<file path="src/rtl/retstack_pkg.sv">
// Shared encodings for the return-stack controller: FSM states, rp adder
// commands and default stack window bounds.
package retstack_pkg;

    typedef enum logic [1:0] {
        ST_IDLE     = 2'd0,
        ST_SPILL    = 2'd1,
        ST_FILL_DEC = 2'd2,
        ST_FILL     = 2'd3
    } state_e;

    localparam logic [1:0] RP_HOLD = 2'b00;
    localparam logic [1:0] RP_INC  = 2'b01;
    localparam logic [1:0] RP_DEC  = 2'b10;

    localparam logic [15:0] RS_BASE_DEFAULT  = 16'h4000;
    localparam logic [15:0] RS_LIMIT_DEFAULT = 16'h4FFF;

endpackage

</file>
<file path="src/rtl/reg_16b.sv">
// Generic 16-bit load-enable register with asynchronous active-low clear.
module reg_16b (
    input  logic        clk,
    input  logic        rst_n,
    input  logic        en,
    input  logic [15:0] d,
    output logic [15:0] q
);

    logic [15:0] data_q;
    logic [15:0] data_d;

    always_comb begin
        data_d = data_q;
        if (en) data_d = d;
    end

    always_ff @(posedge clk or negedge rst_n) begin
        if (!rst_n) data_q <= '0;
        else        data_q <= data_d;
    end

    assign q = data_q;

endmodule

</file>
<file path="src/rtl/subsystem_retstack.sv">
// Return-stack controller: TOS held in a register, older entries spill to and
// refill from data memory at address rp, which an external rp adder maintains.
module subsystem_retstack
    import retstack_pkg::*;
#(
    parameter logic [15:0] BASE  = RS_BASE_DEFAULT,
    parameter logic [15:0] LIMIT = RS_LIMIT_DEFAULT
) (
    input  logic        CLK,
    input  logic        reset,
    input  logic        push,
    input  logic        pop,
    input  logic [15:0] push_data,
    input  logic [15:0] rp,
    output logic [1:0]  rp_inc,
    output logic        mem_req,
    output logic        mem_we,
    output logic [15:0] mem_addr,
    output logic [15:0] mem_wdata,
    input  logic [15:0] mem_rdata,
    input  logic        mem_ack,
    output logic [15:0] tos,
    output logic        tos_valid,
    output logic        busy,
    output logic        overflow,
    output logic        underflow
);

    state_e      state_q, state_d;
    logic        tos_valid_q, tos_valid_d;
    logic [15:0] pend_q, pend_d;
    logic        overflow_q, overflow_d;
    logic        underflow_q, underflow_d;
    logic        tos_en;
    logic [15:0] tos_d;

    reg_16b u_tos (
        .clk   (CLK),
        .rst_n (reset),
        .en    (tos_en),
        .d     (tos_d),
        .q     (tos)
    );

    always_comb begin
        state_d     = state_q;
        tos_valid_d = tos_valid_q;
        pend_d      = pend_q;
        overflow_d  = overflow_q;
        underflow_d = underflow_q;
        tos_en      = 1'b0;
        tos_d       = push_data;

        unique case (state_q)
            ST_IDLE: begin
                if (push && pop) begin
                    // Replace-in-place when an entry exists; otherwise the push wins
                    // but the pop still reports an empty stack.
                    tos_en      = 1'b1;
                    tos_valid_d = 1'b1;
                    if (!tos_valid_q) underflow_d = 1'b1;
                end else if (push) begin
                    if (!tos_valid_q) begin
                        tos_en      = 1'b1;
                        tos_valid_d = 1'b1;
                    end else if (rp >= LIMIT) begin
                        overflow_d = 1'b1;
                    end else begin
                        pend_d  = push_data;
                        state_d = ST_SPILL;
                    end
                end else if (pop) begin
                    if (!tos_valid_q)    underflow_d = 1'b1;
                    else if (rp == BASE) tos_valid_d = 1'b0;
                    else                 state_d     = ST_FILL_DEC;
                end
            end
            ST_SPILL: begin
                if (mem_ack) begin
                    tos_en  = 1'b1;
                    tos_d   = pend_q;
                    state_d = ST_IDLE;
                end
            end
            ST_FILL_DEC: state_d = ST_FILL;
            ST_FILL: begin
                if (mem_ack) begin
                    tos_en  = 1'b1;
                    tos_d   = mem_rdata;
                    state_d = ST_IDLE;
                end
            end
            default: state_d = ST_IDLE;
        endcase
    end

    always_ff @(posedge CLK or negedge reset) begin
        if (!reset) begin
            state_q     <= ST_IDLE;
            tos_valid_q <= 1'b0;
            pend_q      <= '0;
            overflow_q  <= 1'b0;
            underflow_q <= 1'b0;
        end else begin
            state_q     <= state_d;
            tos_valid_q <= tos_valid_d;
            pend_q      <= pend_d;
            overflow_q  <= overflow_d;
            underflow_q <= underflow_d;
        end
    end

    // Memory strobes decode straight from the state flop so an async reset
    // withdraws an in-flight request immediately.
    always_comb begin
        mem_req = (state_q == ST_SPILL) || (state_q == ST_FILL);
        mem_we  = (state_q == ST_SPILL);
        rp_inc  = RP_HOLD;
        if (state_q == ST_SPILL && mem_ack) rp_inc = RP_INC;
        if (state_q == ST_FILL_DEC)         rp_inc = RP_DEC;
    end

    assign mem_addr  = mem_req ? rp : 16'h0000;
    assign mem_wdata = tos;
    assign tos_valid = tos_valid_q;
    assign busy      = (state_q != ST_IDLE);
    assign overflow  = overflow_q;
    assign underflow = underflow_q;

endmodule

</file>
<file path="config.mk">
export PLATFORM = ihp-sg13g2
export DESIGN_NAME = subsystem_retstack
export DESIGN_NICKNAME = d
export VERILOG_FILES = /design/src/rtl/retstack_pkg.sv /design/src/rtl/reg_16b.sv /design/src/rtl/subsystem_retstack.sv
export SDC_FILE = /design/constraint.sdc
export NUM_CORES = 1
export LEC_CHECK = 0
export ABC_AREA = 0
export BUFFER_PORTS_ARGS = -buffer_cell sg13g2_buf_1
export CORE_UTILIZATION = 53
export CTS_BUF_LIST = sg13g2_buf_4 sg13g2_buf_8
export DETAILED_ROUTE_END_ITERATION = 16
export PLACE_DENSITY = 0.95
export SLEW_MARGIN = 0
export SYNTH_ARGS = -nofsm -noshare
export SYNTH_HDL_FRONTEND = slang
export SYNTH_HIERARCHICAL = 1
export SYNTH_SLANG_ARGS = --single-unit
export TNS_END_PERCENT = 1
</file>
<file path="constraint.sdc">
create_clock -name CLK -period 2.1 [get_ports CLK]
set_clock_uncertainty 0.2 [all_clocks]
set_input_delay 0.42 -clock CLK [delete_from_list [all_inputs] [get_ports CLK]]
set_output_delay 0.42 -clock CLK [all_outputs]
set_load 0.02 [all_outputs]
</file>
==> impl_metrics.yaml <==
outcome:
  status: "completed"
critical_path:
  worstPathMaxFanout: 8
  reg2reg_to: "u_tos/q[10]"
  cp_slowest_cell: "dfrbpq_1"
  slowest_delay_ns: 0.19
  crit_buf_inv: 3
  r2r_setup_slack_ns: 0.56
  cp-end-kind: "output port"
  criticalPathCategory: "flip-flop to output port"
  worstPathCellList: "buf_1 > nand2_1 > buf_1 > nor2_1 > buf_1"
  crit_top_cell: "buf_1"
  cp-start-kind: "flip-flop"
  cp_data_arrival_time_ns: 1.05
  critical_path.top_delay_family: "buffers and inverters"
  cp.required_ns: 1.48
  rr_startpoint: "state_q[0]"
  r2r_cells: 8
die:
  io_pins: 109
  die-area_um2: 14300
  die_h_um: 119
  die_x_um: 119
  initial_core_util_pct: 56.7
  core_um2: 6670
  rows: 21
  n_tap_cell: 0
pwr:
  peakVddDrop_v: 0.00441
  totalPowerFinal_uw: 3050
  switchingPower_uw: 966
  leakagePower_uw: 0.158
  pwr-share-clk_pct: 10.5
  sw_frac_of_total_pct: 31.7
  comb_power_share_pct: 40.1
  power_density_nw_per_um2: 667
  p_int_uw: 2080
  seqPwrFrac_pct: 49.4
global_routing:
  grt_max_degree: 9
  grt_pass1_vias: 1947
  grt_pass1_wl_um: 13000
  grt.overflow.total: 0
  antenna_found_initial: 0
  grt_usage_pct: 8.21
yosys:
  synth-seq-area-share_pct: 47.9
  syn_area_um2: 3780
  synth.distinct_cells: 22
  ys_ff_latch: 37
  ys_warn_count: 4
  syn-num-nets: 272
  syn_avg_cell_area_um2: 17.3
  synth_cells: 219
  synth_top_area_share_pct: 47.9
  synth_area_leader_cell: "dfrbpq_1"
  synthTopCellsByArea: "dfrbpq_1 48%, mux2_1 12%, o21ai_1 5.3%, buf_1 4.6%, nor2b_1 4.6%"
clock_network:
  postCtsHoldBufs: 0
  clock_latency_ns: 0.22
  clock_sinks: 37
  clkTransAtPathRegs_ns: 0.04
  cts.htree.levels: 3
  cts_root_buf: "buf_4"
  max-clock-path-buffers: 2
  cts_tree: "done"
  cts-buffers-inserted: 9
  cts_setup_buffers: 0
  cts_resized: 0
route:
  drc: 0
  first_iter_violations: 109
  num_vias: 1830
  wl_um: 8300
  wire_per_inst_um: 24.8
  first_pass_iters: 4
  antenna_left: 0
  routed_via_density: 5.46
sta:
  relSlewSlack_pct: 86.5
  fin_tns_setup_ns: 0
  setup_violations: 0
  rsz0062_at_grt: "no"
  hold_viol_final: 0
  fin_crit_sh_pct: 79.6
  slew_viol_final: 0
  post-route-min-period_ns: 1.67
  worst_slack_ns: 0.429
  worst_slew_pin_slew_ns: 0.339
  drv_fanout: 0
  max_freq_mhz: 598
hold_path:
  hold_path.class: "flip-flop to flip-flop"
  whs_endpoint: "underflow"
  hold_depth: 2
  worstHoldStart: "underflow"
cells_and_area:
  syn2layout_area_growth_pct: 21.0
  layout_common_cells: "132 x buf_1, 37 x dfrbpq_1, 26 x mux2_1"
  drive_gt1_share_pct: 5.07
  final_util_pct: 68.6
  fin_nets: 387
  diodes: 0
  mostFrequentLayoutCell: "buf_1"
  num-fill-cells: 317
  stdcell_count: 335
placement:
  dpl.hpwl_um: 7030
  numPortBuffers: 108
  gp_congestion: 0.611
  post-place-cells: 323
  pre_cts_slack_ns: 0.355
run:
  drv_cap: 0
==> per-stage QoR <==
step / cell area [µm²] / hold WS [ns]
finish: 4570 / 0.0833
global route: 4570 / 0.117
CTS: 4570 / 0.0856
detailed placement: 4430 / 0.0734
global placement: 4430 / 0.0683
floorplan: 3780 / 0.0968
==> worst max-delay path by stage <==
| stage | startpoint | endpoint | slack (ns) | depth (start not counted) |
|---|---|---|---|---|
| 3_3_place_gp | rp[9] | pend_q[8] | 0.39 | 6 |
| 4_1_cts | state_q[0] | rp_inc[0] | 0.42 | 5 |
| 2_1_floorplan | pop | pend_q[15] | 0.56 | 5 |
| 6_report | state_q[0] | rp_inc[0] | 0.43 | 5 |
| 3_5_place_dp | rp[9] | pend_q[5] | 0.36 | 6 |
| 5_1_grt | state_q[0] | rp_inc[0] | 0.31 | 5 |
==> worst register-to-register path: stages (launching register included) <==
cell and delay [ns]:
dfrbpq_1 0.19, buf_1 0.13, nand2_1 0.07, buf_1 0.17, buf_1 0.20, buf_1 0.20, nand2_1 0.10, o21ai_1 0.05
mux2_1 0.11
==> final cells by class <==
| type | instances | area, µm² | area share (%) |
|---|---|---|---|
| Clock buffer | 9 | 131 | 2.86 |
| Timing Repair Buffer | 132 | 958 | 20.9 |
| Multi-Input combinational cell | 149 | 1630 | 35.6 |
| Clock inverter | 3 | 16.3 | 0.357 |
| Inverter | 5 | 27.2 | 0.595 |
| Sequential cell | 37 | 1810 | 39.6 |
==> cells in the mapped netlist <==
master    instances
dfrbpq_1         37
mux2_1           26
buf_1            24
nand2_1          23
o21ai_1          22
nor2b_1          19
a21oi_1          16
and2_1           16
mux2_2            6
inv_1             5
nor2_1            5
nor4_1            4
nand3_1           3
nand4_1           3
buf_16            2
buf_8             2
a22oi_1           1
nand2b_1          1
nor2_2            1
nor3_1            1
nor3_2            1
or3_1             1
==> metal layers <==
layer / track usage (%) / wire (µm) / share of wire [%]
Metal2: 20.7 / 4160 / 50
Metal3: 13.1 / 3870 / 47
Metal4: 0 / 252 / 3.0
Metal5: 0 / 11 / 0.13
==> sequential cells by signal, indices dropped and copies added, names as in the netlist <==
name       count
overflow       1
u_tos/q       16
state_q        2
underflow      1
tos_valid      1
pend_q        16
==> logic make-up (layout without fill, tap and decap cells) <==
logic type | after synthesis | count (layout) | synth area share, %
compound gates | 39 | 39 | 9.40
buf+inv | 33 | 149 | 8.97
flops | 37 | 37 | 47.9
mux | 32 | 32 | 15.6
simple gates | 78 | 78 | 18.0
==> power groups by stage <==
stage | clock [µW] | sequential (µW) | combinational (µW)
2_1_floorplan | 0 | 1580 | 881
3_3_place_gp | 0 | 1510 | 1190
3_5_place_dp | 0 | 1520 | 1230
4_1_cts | 327 | 1510 | 1240
5_1_grt | 362 | 1530 | 1340
6_report | 321 | 1510 | 1220
Power figures use the tool's default switching activity.
